===== src/rtl/tdc_link_pkg.sv =====
// Shared types and constants for the TDC command-link host endpoint.
package tdc_link_pkg;

  typedef enum logic [2:0] {
    IDLE,
    SEND,
    WAIT_RSP,
    RECV,
    DONE
  } link_state_e;

  // Width of the reported stage position.
  localparam int POS_W = 4;

  // Number of stages in the TDC delay line; a larger position is out of range.
  localparam int MAX_POSITION = 10;

  // True when a response byte encodes a legal stage position.
  function automatic logic pos_in_range(input logic [7:0] rsp_byte);
    return (rsp_byte[7:POS_W] == '0) &&
           (rsp_byte[POS_W-1:0] <= POS_W'(MAX_POSITION));
  endfunction

endpackage


===== src/rtl/tdc_link_rx_deser.sv =====
// Response-line deserializer: synchronizes rx, detects the start bit while
// armed, samples each bit at mid-bit and assembles the byte LSB first.
// start_seen, false_start and byte_valid are single-cycle strobes decoded
// from the sampling state so the host FSM can react in the same cycle.
module tdc_link_rx_deser
  import tdc_link_pkg::*;
#(
  parameter int CLKS_PER_BIT = 217
) (
  input  logic       clk,
  input  logic       reset,
  input  logic       rx,
  input  logic       arm,
  output logic       start_seen,
  output logic       false_start,
  output logic       byte_valid,
  output logic [7:0] rx_byte,
  output logic       framing_err
);

  localparam int CNT_W = $clog2(CLKS_PER_BIT + 1);
  localparam int HALF  = CLKS_PER_BIT / 2;
  localparam logic [CNT_W-1:0] HALF_LAST = CNT_W'((HALF > 0) ? HALF - 1 : 0);
  localparam logic [CNT_W-1:0] BIT_LAST  = CNT_W'(CLKS_PER_BIT - 1);

  // Bit slot 0 is the start bit, 1..8 the data bits, 9 the stop bit.
  localparam logic [3:0] SLOT_START = 4'd0;
  localparam logic [3:0] SLOT_STOP  = 4'd9;

  logic             rx_p0;
  logic             rx_p1;
  logic             rx_p2;
  logic             fall;
  logic             active;
  logic [CNT_W-1:0] cnt;
  logic [3:0]       slot;
  logic [7:0]       shift;
  logic             sample_now;

  // Synchronizer stage: two flops into the clock domain, a third for edge detect
  always_ff @(posedge clk or negedge reset) begin
    if (!reset) begin
      rx_p0 <= 1'b1;
      rx_p1 <= 1'b1;
      rx_p2 <= 1'b1;
    end else begin
      rx_p0 <= rx;
      rx_p1 <= rx_p0;
      rx_p2 <= rx_p1;
    end
  end

  assign fall       = rx_p2 & ~rx_p1;
  assign sample_now = active &&
                      (cnt == ((slot == SLOT_START) ? HALF_LAST : BIT_LAST));

  assign start_seen  = arm & ~active & fall;
  assign false_start = sample_now & (slot == SLOT_START) & rx_p1;
  assign byte_valid  = sample_now & (slot == SLOT_STOP);
  assign framing_err = ~rx_p1;
  assign rx_byte     = shift;

  // Sampling control: half a bit to the start-bit centre, then whole bits
  always_ff @(posedge clk or negedge reset) begin
    if (!reset) begin
      active <= 1'b0;
      cnt    <= '0;
      slot   <= SLOT_START;
    end else if (start_seen) begin
      active <= 1'b1;
      cnt    <= '0;
      slot   <= SLOT_START;
    end else if (sample_now) begin
      cnt <= '0;
      if (slot == SLOT_START) begin
        if (rx_p1) begin
          active <= 1'b0;
        end else begin
          slot <= slot + 4'd1;
        end
      end else if (slot == SLOT_STOP) begin
        active <= 1'b0;
      end else begin
        slot <= slot + 4'd1;
      end
    end else if (active) begin
      cnt <= cnt + CNT_W'(1);
    end
  end

  // Data shift register: each mid-bit data sample enters at the MSB
  always_ff @(posedge clk) begin
    if (sample_now && (slot != SLOT_START) && (slot != SLOT_STOP)) begin
      shift <= {rx_p1, shift[7:1]};
    end
  end

endmodule


===== src/rtl/tdc_link_host.sv =====
// Host-side endpoint of the TDC UART command link. Sends one trigger byte,
// waits for the single response byte, and reports the decoded stage
// position, a framing/range error, or a timeout with a one-cycle pulse.
module tdc_link_host
  import tdc_link_pkg::*;
#(
  parameter int CLKS_PER_BIT   = 217,
  parameter int TIMEOUT_CYCLES = 1000000
) (
  input  logic             clk,
  input  logic             reset,
  input  logic             req_valid,
  output logic             req_ready,
  input  logic [7:0]       req_byte,
  output logic             tx,
  input  logic             rx,
  output logic             rsp_valid,
  output logic [POS_W-1:0] rsp_position,
  output logic             rsp_error,
  output logic             rsp_timeout,
  output logic             busy
);

  localparam int CNT_W = $clog2(CLKS_PER_BIT + 1);
  localparam int TO_W  = $clog2(TIMEOUT_CYCLES + 1);
  localparam int HALF  = CLKS_PER_BIT / 2;
  localparam logic [CNT_W-1:0] HALF_LAST = CNT_W'((HALF > 0) ? HALF - 1 : 0);
  localparam logic [CNT_W-1:0] BIT_LAST  = CNT_W'(CLKS_PER_BIT - 1);
  localparam logic [TO_W-1:0]  TO_LAST   = TO_W'(TIMEOUT_CYCLES);
  localparam logic [3:0]       SLOT_STOP = 4'd9;

  link_state_e      state;
  logic [8:0]       tx_shift;
  logic [CNT_W-1:0] baud_cnt;
  logic [3:0]       tx_slot;
  logic [TO_W-1:0]  to_cnt;

  logic             start_seen;
  logic             false_start;
  logic             byte_valid;
  logic [7:0]       rx_byte;
  logic             framing_err;

  // A response is bad if the stop bit was low or the byte is not a legal position.
  function automatic logic rsp_bad(input logic [7:0] b, input logic stop_low);
    return stop_low || !pos_in_range(b);
  endfunction

  tdc_link_rx_deser #(
    .CLKS_PER_BIT(CLKS_PER_BIT)
  ) u_rx_deser (
    .clk        (clk),
    .reset      (reset),
    .rx         (rx),
    .arm        (state == WAIT_RSP),
    .start_seen (start_seen),
    .false_start(false_start),
    .byte_valid (byte_valid),
    .rx_byte    (rx_byte),
    .framing_err(framing_err)
  );

  // Link FSM with transmit shifter, baud and timeout counters, registered outputs
  always_ff @(posedge clk or negedge reset) begin
    if (!reset) begin
      state        <= IDLE;
      tx           <= 1'b1;
      tx_shift     <= '1;
      baud_cnt     <= '0;
      tx_slot      <= '0;
      to_cnt       <= '0;
      rsp_valid    <= 1'b0;
      rsp_position <= '0;
      rsp_error    <= 1'b0;
      rsp_timeout  <= 1'b0;
      busy         <= 1'b0;
      req_ready    <= 1'b1;
    end else begin
      rsp_valid <= 1'b0;
      unique case (state)
        IDLE: begin
          if (req_valid) begin
            tx_shift  <= {1'b1, req_byte};
            tx        <= 1'b0;
            baud_cnt  <= '0;
            tx_slot   <= '0;
            busy      <= 1'b1;
            req_ready <= 1'b0;
            state     <= SEND;
          end
        end
        SEND: begin
          // The stop bit is cut to half a bit; the line then simply stays high.
          if ((tx_slot == SLOT_STOP) && (baud_cnt == HALF_LAST)) begin
            tx     <= 1'b1;
            to_cnt <= '0;
            state  <= WAIT_RSP;
          end else if (baud_cnt == BIT_LAST) begin
            baud_cnt <= '0;
            tx_slot  <= tx_slot + 4'd1;
            tx       <= tx_shift[0];
            tx_shift <= {1'b1, tx_shift[8:1]};
          end else begin
            baud_cnt <= baud_cnt + CNT_W'(1);
          end
        end
        WAIT_RSP: begin
          if (start_seen) begin
            state <= RECV;
          end else if (to_cnt == TO_LAST) begin
            rsp_valid    <= 1'b1;
            rsp_position <= '0;
            rsp_error    <= 1'b0;
            rsp_timeout  <= 1'b1;
            state        <= DONE;
          end else begin
            to_cnt <= to_cnt + TO_W'(1);
          end
        end
        RECV: begin
          // A false start resumes waiting with the timeout count preserved.
          if (false_start) begin
            state <= WAIT_RSP;
          end else if (byte_valid) begin
            rsp_valid    <= 1'b1;
            rsp_position <= rx_byte[POS_W-1:0];
            rsp_error    <= rsp_bad(rx_byte, framing_err);
            rsp_timeout  <= 1'b0;
            state        <= DONE;
          end
        end
        DONE: begin
          busy      <= 1'b0;
          req_ready <= 1'b1;
          state     <= IDLE;
        end
        default: begin
          busy      <= 1'b0;
          req_ready <= 1'b1;
          tx        <= 1'b1;
          state     <= IDLE;
        end
      endcase
    end
  end

endmodule


===== config.mk =====
export PLATFORM = ihp-sg13g2
export DESIGN_NAME = tdc_link_host
export DESIGN_NICKNAME = d
export VERILOG_FILES = /design/src/rtl/tdc_link_pkg.sv /design/src/rtl/tdc_link_rx_deser.sv /design/src/rtl/tdc_link_host.sv
export SDC_FILE = /design/constraint.sdc
export NUM_CORES = 1
export LEC_CHECK = 0
export BUFFER_PORTS_ARGS = -buffer_cell sg13g2_buf_2
export CORE_MARGIN = 22
export CORE_UTILIZATION = 60
export CTS_BUF_LIST = sg13g2_buf_16
export DETAILED_ROUTE_END_ITERATION = 7
export HOLD_SLACK_MARGIN = 0.08
export PLACE_DENSITY = 0.85
export SETUP_SLACK_MARGIN = 0.3
export SLEW_MARGIN = 20
export SYNTH_ARGS = -nofsm -noshare
export SYNTH_HDL_FRONTEND = slang
export SYNTH_HIERARCHICAL = 1
export SYNTH_SLANG_ARGS = --single-unit

===== constraint.sdc =====
create_clock -name clk -period 2.1 [get_ports clk]
set_clock_uncertainty 0.1 [all_clocks]
set_input_delay 0 -clock clk [delete_from_list [all_inputs] [get_ports clk]]
set_output_delay 0 -clock clk [all_outputs]
set_load 0.05 [all_outputs]

==> impl_results.md, run 1 <==
- Critical path startpoint category: flop
- RSZ-0062 raised after global routing: false
- # fillers: 500
- Vias/cell: 6.82
- Clock transition at path regs: 0.02 ns
- GR Overflow Total: 0
- HPWL after DPL: 9090 um
- Yosys warns: 4
- Pwr/cell area: 427 nW/um2
- Main area contributors after synthesis: dfrbpq_1, nand2_1, o21ai_1
- First DRT Iteration DRCs: 231
- Sequential fraction of the synthesis area: 51.7%
- Vias post-DR: 3479
- Max Root-Sink Buffers: 2
- Die area: 23800 um2
- Fin nets: 521
- Status: complete, but fails checks
- Syn-to-layout area delta: 17.6%
- Hold Crit Class: flop to flop
- Yosys reg bits: 77
- TritonRoute pass-1 iters: 4
- Routed Antenna Nets: 0
- P_leak: 0.284 uW
- Crit-path leading delay family: simple AND/OR/NAND/NOR gates
- Critical path type: flop to flop
- Largest family of logic cells by synthesized area: simple AND/OR/NAND/NOR gates
- Critical path required time: 2.09 ns
- Initial Util: 60.6%
- Layout cell share with drive strength beyond 1: 11.4%
- Crit path max fanout: 6
- Placed Area: 7560 um2
- Fin area: 8580 um2
- All-Layer GR Usage: 7.91%
- CTS tree: done
- Max-capacitance violation count: 0
- Simple-gate share of the synthesized area: 27.5%
- Worst slew pin tran: 0.440 ns
- Final Hold Viols: 0
- Crit path DAT: 1.69 ns
- CP endpoint kind: flop
- CP dominant cell by count: nand3b_1
- Num ports: 22
- Worst skew pair latency: 0.21 ns
- Vias in the first global route: 3305
- Maximum VDD drop: 4780 uV
- Worst path max stage delay: 0.21 ns
- Worst path bufs/invs: 4
- First-pass GRT wire length: 21600 um
- Synth top area share: 51.7%
- Final Core Density: 71.2%
- Top-count cell post-synth: dfrbpq_1
- N_diodes: 0
- Max Slew Vio Count: 0
- Maximum achievable frequency: 587 MHz
- Multiplexer share of the synthesized area: 2.98%
- Worst hold path depth: 0
- Final setup fails: 0
- CP Cell Sequence: nor2b_2, nand2_2, inv_2, nand3b_1, nand2b_1, inv_1, nor2_2, nand3_1, buf_4, buf_1, nor4_1, nand3b_1, o21ai_1
- Slew headroom: 82.4%
- Int Power: 3150 uW
- Metal2 wire length: 7300 um
- Cell Area, Synth: 7300 um2
- Worst Reg-to-Reg Cells: 13
- WP depth: 13
- Per-cell routed wire length: 26.4 um
- Setup tns final: 0 ns
- Sequential Power Share: 53.5%
- Min Tclk post-route: 1.70 ns
- Crit share post-route: 81.1%
- Avg Inst Size Synth: 16.7 um2
- Port buffer count: 21
- Net Sw Power: 515 uW
- Max-fanout violation count: 1
- DRC viols: 0
- DIE HEIGHT: 154 um
- GPL Wtd Cong: 0.476
- Clk sink count: 77
- Most frequent cells after synthesis: dfrbpq_1, nand2_1, o21ai_1, nor2_1, nand3_1
- Post-Syn Instances: 438
- Tapcells: 0
- Switching Share: 14.0%
- Metal3 WL: 5060 um
- Synth unique cells: 36
- Violations in the final reports: max-fanout violations
- Initial antenna violation count: 0
- WL Metal4: 1070 um
- Largest net degree at the start of global routing: 17
- Die Width: 154 um
- Overall routed net length: 13400 um
- Compound-cell area share of the yosys netlist: 10.7%
- Row Count: 29
- Xor and xnor area share after synthesis: 3.38%
- CP max stage cell: dfrbpq_1
- Post-synth top area cell: dfrbpq_1
- Total CTS buffers: 17
- Top_reg_cell synth: dfrbpq_1
- Root buf cell: buf_16
- Logic pwr share: 1.3%
- Htree depth: 4
- Clock Power Share: 45.2%
- Core area: 12000 um2
-- layout by cell type (no fill, tap or decap), types with 2 or more instances in the layout --
| cell type | synthesis | final |
|---|---|---|
| nor2_1 | 36 | 35 |
| and3_1 | 3 | 3 |
| nand2_2 | 1 | 2 |
| and4_1 | 7 | 6 |
| and2_1 | 15 | 14 |
| and4_2 | 1 | 2 |
| buf_1 | 7 | 26 |
| tiehi | 1 | 8 |
| dlygate4sd3_1 | 0 | 11 |
| xnor2_1 | 11 | 11 |
| inv_1 | 21 | 23 |
| xor2_1 | 6 | 6 |
| mux2_1 | 12 | 12 |
| nand3_1 | 25 | 25 |
| a221oi_1 | 5 | 5 |
| a21oi_2 | 2 | 2 |
| a22oi_1 | 5 | 5 |
| nand2_1 | 57 | 56 |
| buf_2 | 3 | 22 |
| nor4_2 | 3 | 3 |
| nand2b_1 | 17 | 17 |
| or2_1 | 4 | 4 |
| nor2b_2 | 2 | 2 |
| nand4_1 | 10 | 10 |
| buf_16 | 0 | 17 |
| a21o_1 | 13 | 13 |
| nor4_1 | 12 | 12 |
| nor2_2 | 3 | 4 |
| dfrbpq_1 | 77 | 77 |
| nand3b_1 | 7 | 7 |
| a21oi_1 | 9 | 9 |
| nor3_1 | 7 | 7 |
| nor2b_1 | 6 | 6 |
| o21ai_1 | 42 | 42 |
-- registers in the layout, summed over array words and instances (netlist names), 3 cells and up --
register / count
u_rx_deser/rx_byte: 8
state: 3
u_rx_deser/slot: 4
baud_cnt: 8
tx_shift: 8
to_cnt: 20
rsp_position: 4
tx_slot: 4
u_rx_deser/cnt: 8
-- power by group through the flow --
stage / Sequential, uW / Combinational (uW) / Clock (uW)
floorplan: 1980 / 5.79 / 0
global route: 1960 / 51.3 / 1720
CTS: 1960 / 46.8 / 1670
detailed placement: 1980 / 33.9 / 0
global placement: 1980 / 32.8 / 0
finish: 1960 / 47.1 / 1660
-- cell type report --
type | instances | area (um2) | area share (%)
inverter | 21 | 116 | 1.35
clock buffer | 17 | 771 | 8.98
clock inverter | 3 | 16.3 | 0.190
sequential | 77 | 3770 | 43.9
timing repair buffer | 60 | 582 | 6.79
multi-input combinational | 324 | 3270 | 38.1
tie | 8 | 58.1 | 0.676
-- per-layer routing --
metal / track usage, % / share of wire (%)
Metal5: 0 / 0.074
Metal4: 0.0389 / 8.0
Metal3: 10.4 / 38
Metal2: 22.7 / 54
-- cell families (layout without fill, tap and decap cells) --
family	after synthesis	after routing
other cells	1	8
simple gates	219	219
xor+xnor	17	17
compound gates	76	76
mux	12	12
buf+inv	36	101
flops	77	77
-- what timing repair did --
item,CTS,global route
pin swaps,2,2
hold buffers,11,0
setup endpoints to repair,20,24
resized for setup,1,4
endpoints found under the hold margin,18,0
setup buffers,4,1
-- through the flow --
step / worst slack, ns / cells / power [uW] / hold WS, ns
floorplan: 0.355 / 445 / 1980 / -0.0492
global placement: 0.242 / 474 / 2010 / 0.0123
detailed placement: 0.135 / 474 / 2010 / 0.0139
CTS: 0.327 / 509 / 3680 / 0.0939
global route: 0.291 / 510 / 3740 / 0.0970
finish: 0.397 / 510 / 3670 / 0.0943
-- path summary, 6_finish.rpt --
kind / from / endpoint / slack (ns)
max in group asynchronous: reset / to_cnt[0] / 0.90
worst max register to register: state[1] / to_cnt[16] / 0.40
worst min-delay path: u_rx_deser/rx_p0 / u_rx_deser/rx_p1 / 0.09
min in group asynchronous: reset / baud_cnt[3] / 0.27
worst max-delay path: state[1] / to_cnt[16] / 0.40
worst min register to register: u_rx_deser/rx_p0 / u_rx_deser/rx_p1 / 0.09
Note: power is estimated with default switching activity, not from simulation.
==> run 2: changes to the inputs <==
--- a/config.mk
+++ b/config.mk
@@ -7,11 +7,11 @@
 export LEC_CHECK = 0
 export BUFFER_PORTS_ARGS = -buffer_cell sg13g2_buf_2
 export CORE_MARGIN = 22
-export CORE_UTILIZATION = 60
+export CORE_UTILIZATION = 55
 export CTS_BUF_LIST = sg13g2_buf_16
 export DETAILED_ROUTE_END_ITERATION = 7
 export HOLD_SLACK_MARGIN = 0.08
-export PLACE_DENSITY = 0.85
+export PLACE_DENSITY = 0.82
 export SETUP_SLACK_MARGIN = 0.3
 export SLEW_MARGIN = 20
 export SYNTH_ARGS = -nofsm -noshare
==> constraint.sdc (replaced) <==
create_clock -name clk -period 1.4 [get_ports clk]
set_clock_uncertainty 0.1 [all_clocks]
set_input_delay 0 -clock clk [delete_from_list [all_inputs] [get_ports clk]]
set_output_delay 0 -clock clk [all_outputs]
set_load 0.05 [all_outputs]
==> impl_results.md, run 2 (synthesis gave the netlist of run 1 again) <==
- Crit share post-route: 109% (was 81.1%)
- Largest register FFs: 20 (unchanged)
- Num ports: 22 (unchanged)
- P_leak: 0.290 uW (was 0.284 uW)
- Crit path DAT: 1.52 ns (was 1.69 ns)
- Max Slew Vio Count: 0 (unchanged)
- All-Layer GR Usage: 9.04% (was 7.91%)
- Final setup margin: -0.128 ns (was 0.397 ns)
- Overall routed net length: 18400 um (was 13400 um)
- Vias post-DR: 4309 (was 3479)
- Die Width: 159 um (was 154 um)
- Metal3 WL: 6260 um (was 5060 um)
- Worst skew pair latency: 0.22 ns (was 0.21 ns)
- CP endpoint kind: flop (unchanged)
- Root buf cell: buf_16 (unchanged)
- Max-capacitance violation count: 0 (unchanged)
- Violations in the final reports: max-fanout violations, negative setup slack (was max-fanout violations)
- Die area: 25300 um2 (was 23800 um2)
- Critical path type: flop to flop (unchanged)
- Placed Cells incl. Taps: 521 (was 474)
- Vias in the first global route: 3941 (was 3305)
- Most frequent cells in the layout: buf_1, dfrbpq_1, buf_2 (was dfrbpq_1, nand2_1, o21ai_1)
- Clk sink count: 77 (unchanged)
- WL Metal4: 2460 um (was 1070 um)
- Final Hold Viols: 0 (unchanged)
- Per-cell routed wire length: 29.4 um (was 26.4 um)
- Vias/cell: 6.89 (was 6.82)
- Syn-to-layout area delta: 35.6% (was 17.6%)
- Critical path startpoint category: flop (unchanged)
- Initial Util: 56.1% (was 60.6%)
- Critical path required time: 1.39 ns (was 2.09 ns)
- First DRT Iteration DRCs: 532 (was 231)
- Max-fanout violation count: 1 (unchanged)
- Worst slew pin tran: 0.244 ns (was 0.440 ns)
- Slew headroom: 90.3% (was 82.4%)
- Maximum VDD drop: 9610 uV (was 4780 uV)
- Fin cells: 625 (was 510)
- DRC viols: 0 (unchanged)
- Clock transition at path regs: 0.02 ns (about the same)
- Fin nets: 624 (was 521)
- Largest net degree at the start of global routing: 17 (unchanged)
- TritonRoute pass-1 iters: 5 (was 4)
- Most common cell after layout, fill and taps aside: buf_1 (was dfrbpq_1)
- Register name with the most flops: to_cnt (unchanged)
- Busiest grt layer: Metal2 (unchanged)
- CP Cell Sequence: nor2b_2, nand2_2, inv_2, nand3b_1, nand2b_1, inv_2, nor2_2, nand3_1, buf_4, nor4_2, buf_2, nand4_1, nand2b_1 (was nor2b_2, nand2_2, inv_2, nand3b_1, nand2b_1, inv_1, nor2_2, nand3_1, buf_4, buf_1, nor4_1, nand3b_1, o21ai_1)
- Layout cell share with drive strength beyond 1: 25.3% (was 11.4%)
- Total CTS buffers: 17 (unchanged)
- First-pass GRT wire length: 26300 um (was 21600 um)
- Row Count: 30 (was 29)
- Crit-path leading delay family: simple AND/OR/NAND/NOR gates (unchanged)
- Port buffer count: 21 (unchanged)
- Routed Antenna Nets: 0 (unchanged)
- Metal2 wire length: 9630 um (was 7300 um)
- Worst path bufs/invs: 4 (unchanged)
- Max Root-Sink Buffers: 2 (unchanged)
- GPL Wtd Cong: 0.479 (was 0.476)
- RSZ-0062 raised after global routing: true (was false)
- N_diodes: 0 (unchanged)
- Setup Slack @ Placement: -0.0637 ns (was 0.135 ns)
- Final setup fails: 23 (was 0)
- CTS tree: done (unchanged)
- DIE HEIGHT: 159 um (was 154 um)
- Hold Crit Class: flop to flop (unchanged)
- Min Tclk post-route: 1.53 ns (was 1.70 ns)
- Status: complete, but fails checks (unchanged)
- Htree depth: 4 (unchanged)
- GR Overflow Total: 0 (unchanged)
- Metal4 usage in global routing: 1.05% (was 0.0389%)
- Initial antenna violation count: 0 (unchanged)
- CP max stage cell: dfrbpq_2 (was dfrbpq_1)
- Crit path max fanout: 4 (was 6)
- Worst hold path depth: 0 (unchanged)
- Metal3 usage: 11.3% (was 10.4%)
- Setup tns final: -1.17 ns (was 0 ns)
- HPWL after DPL: 9720 um (was 9090 um)
- Core area: 13000 um2 (was 12000 um2)
- WP depth: 13 (unchanged)
- Worst path max stage delay: 0.18 ns (was 0.21 ns)
- Tapcells: 0 (unchanged)
- Worst Reg-to-Reg Cells: 13 (unchanged)
- Maximum achievable frequency: 654 MHz (was 587 MHz)
- Pwr/cell area: 566 nW/um2 (was 427 nW/um2)
- GR Util Metal2: 25.8% (was 22.7%)
run 2: cell types whose count changed in the layout (fill, tap and decap cells not counted), sizes merged:
| cell | change |
|---|---|
| buf | +103 |
| inv | +12 |
run 2: path summary, 6_finish.rpt:
kind | from | end | slack, ns
min in group asynchronous | reset | state[2] | 0.30
worst max register to register | state[1] | to_cnt[18] | -0.13
worst min-delay path | u_rx_deser/rx_p0 | u_rx_deser/rx_p1 | 0.1
worst max-delay path | state[1] | to_cnt[18] | -0.13
worst min register to register | u_rx_deser/rx_p0 | u_rx_deser/rx_p1 | 0.1
max in group asynchronous | reset | tx_shift[0] | 0.43
run 2: final cells by class:
type | instances | area (um2)
tie | 8 | 58.1
clock buffer | 17 | 771
inverter | 21 | 120
timing repair buffer | 163 | 1590
multi-input combinational | 324 | 3480
sequential | 77 | 3800
fill | 461 | 3110
clock inverter | 15 | 81.6
run 2: repair_timing:
action / 4_1_cts / 5_1_grt
setup buffers: 38 / 23
resized for setup: 64 / 25
setup endpoints to repair: 71 / 73
hold endpoints to repair: 15 / 0
hold buffers: 11 / 0
pin swaps: 42 / 26
run 2: through the flow:
step / hold slack (ns) / util (%) / area (um2) / power [uW]
global route: 0.0983 / 76.1 / 9900 / 5690
floorplan: -0.0492 / - / 7450 / 2980
detailed placement: 0.0359 / 61.5 / 7990 / 3020
finish: 0.0977 / 76.1 / 9900 / 5600
CTS: 0.102 / 73.7 / 9590 / 5580
global placement: 0.0185 / 61.5 / 7990 / 3020
run 2: where the power goes:
part / switching, uW / total (uW) / internal [uW]
Clock: 790 / 2570 / 1780
Combinational: 46.3 / 81.1 / 34.8
Sequential: 3.42 / 2950 / 2940
run 2: worst register-to-register path, delay by kind of cell (launching register included):
family	cells	stage delay [ns]
and+or+nand+nor	9	0.81
DFF	1	0.18
buffers and inverters	4	0.33
run 2: layer usage:
| layer | vias up | share of wire, % |
|---|---|---|
| Metal2 | 2015 | 52 |
| Metal5 | - | 0.065 |
| Metal4 | 2 | 13 |
| Metal1 | 1936 | - |
| Metal3 | 356 | 34 |
==> run 3: changes to the inputs <==
--- a/config.mk
+++ b/config.mk
@@ -10,9 +10,9 @@
 export CORE_UTILIZATION = 55
 export CTS_BUF_LIST = sg13g2_buf_16
 export DETAILED_ROUTE_END_ITERATION = 7
+export GPL_TIMING_DRIVEN = 0
 export HOLD_SLACK_MARGIN = 0.08
 export PLACE_DENSITY = 0.82
-export SETUP_SLACK_MARGIN = 0.3
 export SLEW_MARGIN = 20
 export SYNTH_ARGS = -nofsm -noshare
 export SYNTH_HDL_FRONTEND = slang
==> impl_results.md, run 3 (synthesis gave the netlist of run 1 again) <==
- Status: complete, but fails checks (unchanged)
- Violations in the final reports: max-fanout violations, negative setup slack (unchanged)
- Final setup margin: -0.243 ns (was -0.128 ns)
- Placed Cells incl. Taps: 487 (was 521)
- Critical path type: flop to flop (unchanged)
- Clock transition at path regs: 0.03 ns (was 0.02 ns)
- GPL Wtd Cong: 0.478 (was 0.479)
- Largest net degree at the start of global routing: 17 (unchanged)
- Metal2 wire length: 8980 um (was 9630 um)
- Layout cell share with drive strength beyond 1: 21.5% (was 25.3%)
- Max Root-Sink Buffers: 2 (unchanged)
- Max-fanout violation count: 1 (unchanged)
- WL Metal4: 2450 um (was 2460 um)
- Sequential Power Share: 52.8% (was 52.6%)
- Logic pwr share: 1.3% (was 1.4%)
- CP Cell Sequence: nor2b_2, nand2_2, inv_4, nand3b_1, nand2b_2, inv_4, nor2_2, nand3_1, buf_4, buf_1, nor3_2, a221oi_1, nand2b_1 (was nor2b_2, nand2_2, inv_2, nand3b_1, nand2b_1, inv_2, nor2_2, nand3_1, buf_4, nor4_2, buf_2, nand4_1, nand2b_1)
- Core area: 13000 um2 (unchanged)
- Vias/cell: 6.99 (was 6.89)
- Htree depth: 4 (unchanged)
- Maximum achievable frequency: 608 MHz (was 654 MHz)
- Int Power: 4750 uW (was 4760 uW)
- Min Tclk post-route: 1.64 ns (was 1.53 ns)
- CP endpoint kind: flop (unchanged)
- Vias in the first global route: 3706 (was 3941)
- CP dominant cell by count: inv_4
- CTS tree: done (unchanged)
- Port buffer count: 21 (unchanged)
- Max-capacitance violation count: 0 (unchanged)
- Root buf cell: buf_16 (unchanged)
- Fin nets: 590 (was 624)
- Initial antenna violation count: 0 (unchanged)
- Per-cell routed wire length: 29.8 um (was 29.4 um)
- Metal3 WL: 6110 um (was 6260 um)
- N_diodes: 0 (unchanged)
- Crit path DAT: 1.63 ns (was 1.52 ns)
- Net Sw Power: 829 uW (was 840 uW)
- CP max stage cell: dfrbpq_2 (unchanged)
- Die Width: 159 um (unchanged)
- Placed Area: 7740 um2 (was 7990 um2)
- Fin cells: 590 (was 625)
- Critical path required time: 1.39 ns (about the same)
- Clk sink count: 77 (unchanged)
- Worst slew pin tran: 0.368 ns (was 0.244 ns)
- Crit path max fanout: 4 (unchanged)
- Row Count: 30 (unchanged)
- First DRT Iteration DRCs: 363 (was 532)
- Routed Antenna Nets: 0 (unchanged)
- First-pass GRT wire length: 24200 um (was 26300 um)
- GR Overflow Total: 0 (unchanged)
- Critical path startpoint category: flop (unchanged)
- Maximum VDD drop: 6600 uV (was 9610 uV)
- Worst path max stage delay: 0.19 ns (was 0.18 ns)
- Clock Power Share: 45.9% (about the same)
- Most frequent cells in the layout: dfrbpq_1, buf_1, nand2_1 (was buf_1, dfrbpq_1, buf_2)
- Crit share post-route: 117% (was 109%)
- TritonRoute pass-1 iters: 4 (was 5)
- Num ports: 22 (unchanged)
- Overall routed net length: 17600 um (was 18400 um)
- Tapcells: 0 (unchanged)
- Final Core Density: 73.8% (was 76.1%)
- Max Slew Vio Count: 0 (unchanged)
- HPWL after DPL: 9250 um (was 9720 um)
- Setup tns final: -5.45 ns (was -1.17 ns)
- Total CTS buffers: 17 (unchanged)
- Initial Util: 56.1% (unchanged)
- Final Hold Viols: 0 (unchanged)
- Worst skew pair latency: 0.21 ns (was 0.22 ns)
- All-Layer GR Usage: 8.25% (was 9.04%)
- DIE HEIGHT: 159 um (unchanged)
- Largest register FFs: 20 (unchanged)
- P_leak: 0.301 uW (was 0.290 uW)
- Syn-to-layout area delta: 31.5% (was 35.6%)
- Register name with the most flops: to_cnt (unchanged)
- Fin area: 9600 um2 (was 9900 um2)
- Vias post-DR: 4125 (was 4309)
- RSZ-0062 raised after global routing: true (unchanged)
- Pwr/cell area: 581 nW/um2 (was 566 nW/um2)
- Switching Share: 14.9% (was 15.0%)
- DRC viols: 0 (unchanged)
- Hold Crit Class: flop to flop (unchanged)
- Die area: 25300 um2 (unchanged)
- Slew headroom: 85.3% (was 90.3%)
- Most common cell after layout, fill and taps aside: dfrbpq_1 (was buf_1)
- Final setup fails: 48 (was 23)
==> run 3: cell count changes in the layout (fill, tap and decap cells not counted), sizes merged <==
cell,change
dlygate4sd3,-1
inv,-1
buf,-33
==> run 3: power by group through the flow <==
stage               sequential [uW]  combinational, uW  clock [uW]
floorplan                      2970               8.67           0
global placement               2970               44.0           0
detailed placement             2970               53.9           0
CTS                            2940               71.1        2560
global route                   2940               79.0        2660
finish                         2950               73.9        2560
==> run 3: what timing repair did <==
action                     in CTS  in global routing
setup endpoints to repair      54                 61
hold buffers                   10                  0
hold endpoints to repair       12                  0
setup buffers                  43                 30
pin swaps                      14                 32
gates resized for setup        29                 47
==> run 3: layout make-up <==
class | count | area, um2
Inverter | 21 | 138
Clock inverter | 14 | 76.2
Multi-Input combinational cell | 324 | 3410
Timing Repair Buffer | 117 | 1190
Clock buffer | 17 | 771
Fill cell | 492 | 3410
Buffer | 12 | 176
Tie cell | 8 | 58.1
Sequential cell | 77 | 3790
==> run 3: through the flow <==
stage          hold WS (ns)  worst slack [ns]  total power (uW)
4_1_cts              0.0832            -0.143              5570
3_3_place_gp         0.0103            -0.567              3010
5_1_grt              0.0888            -0.320              5680
6_report             0.0899            -0.243              5580
3_5_place_dp         0.0112            -0.741              3020
2_1_floorplan       -0.0492            -0.201              2970
==> run 3: worst paths after layout <==
check,start,end,slack (ns),cells past startpoint
max,state[1],to_cnt[15],-0.24,13
min,u_rx_deser/rx_p0,u_rx_deser/rx_p1,0.09,0
max reg2reg,state[1],to_cnt[15],-0.24,13
min reg2reg,u_rx_deser/rx_p0,u_rx_deser/rx_p1,0.09,0
max in group asynchronous,reset,req_ready,0.40,5
min in group asynchronous,reset,tx_shift[5],0.25,3
==> run 3: critical path: cells and delay by family, from the launching register on <==
family                 cells  cell delay [ns]
buffers and inverters      4             0.28
flip-flops                 1             0.19
AND/OR/NAND/NOR            8             0.80
AO/OA/AOI/OAI              1             0.15
==> run 3: metal layers <==
layer	track usage, %	part of all wire, %
Metal2	23.1	51
Metal3	10.5	35
Metal4	1.11	14
Metal5	0	0.17
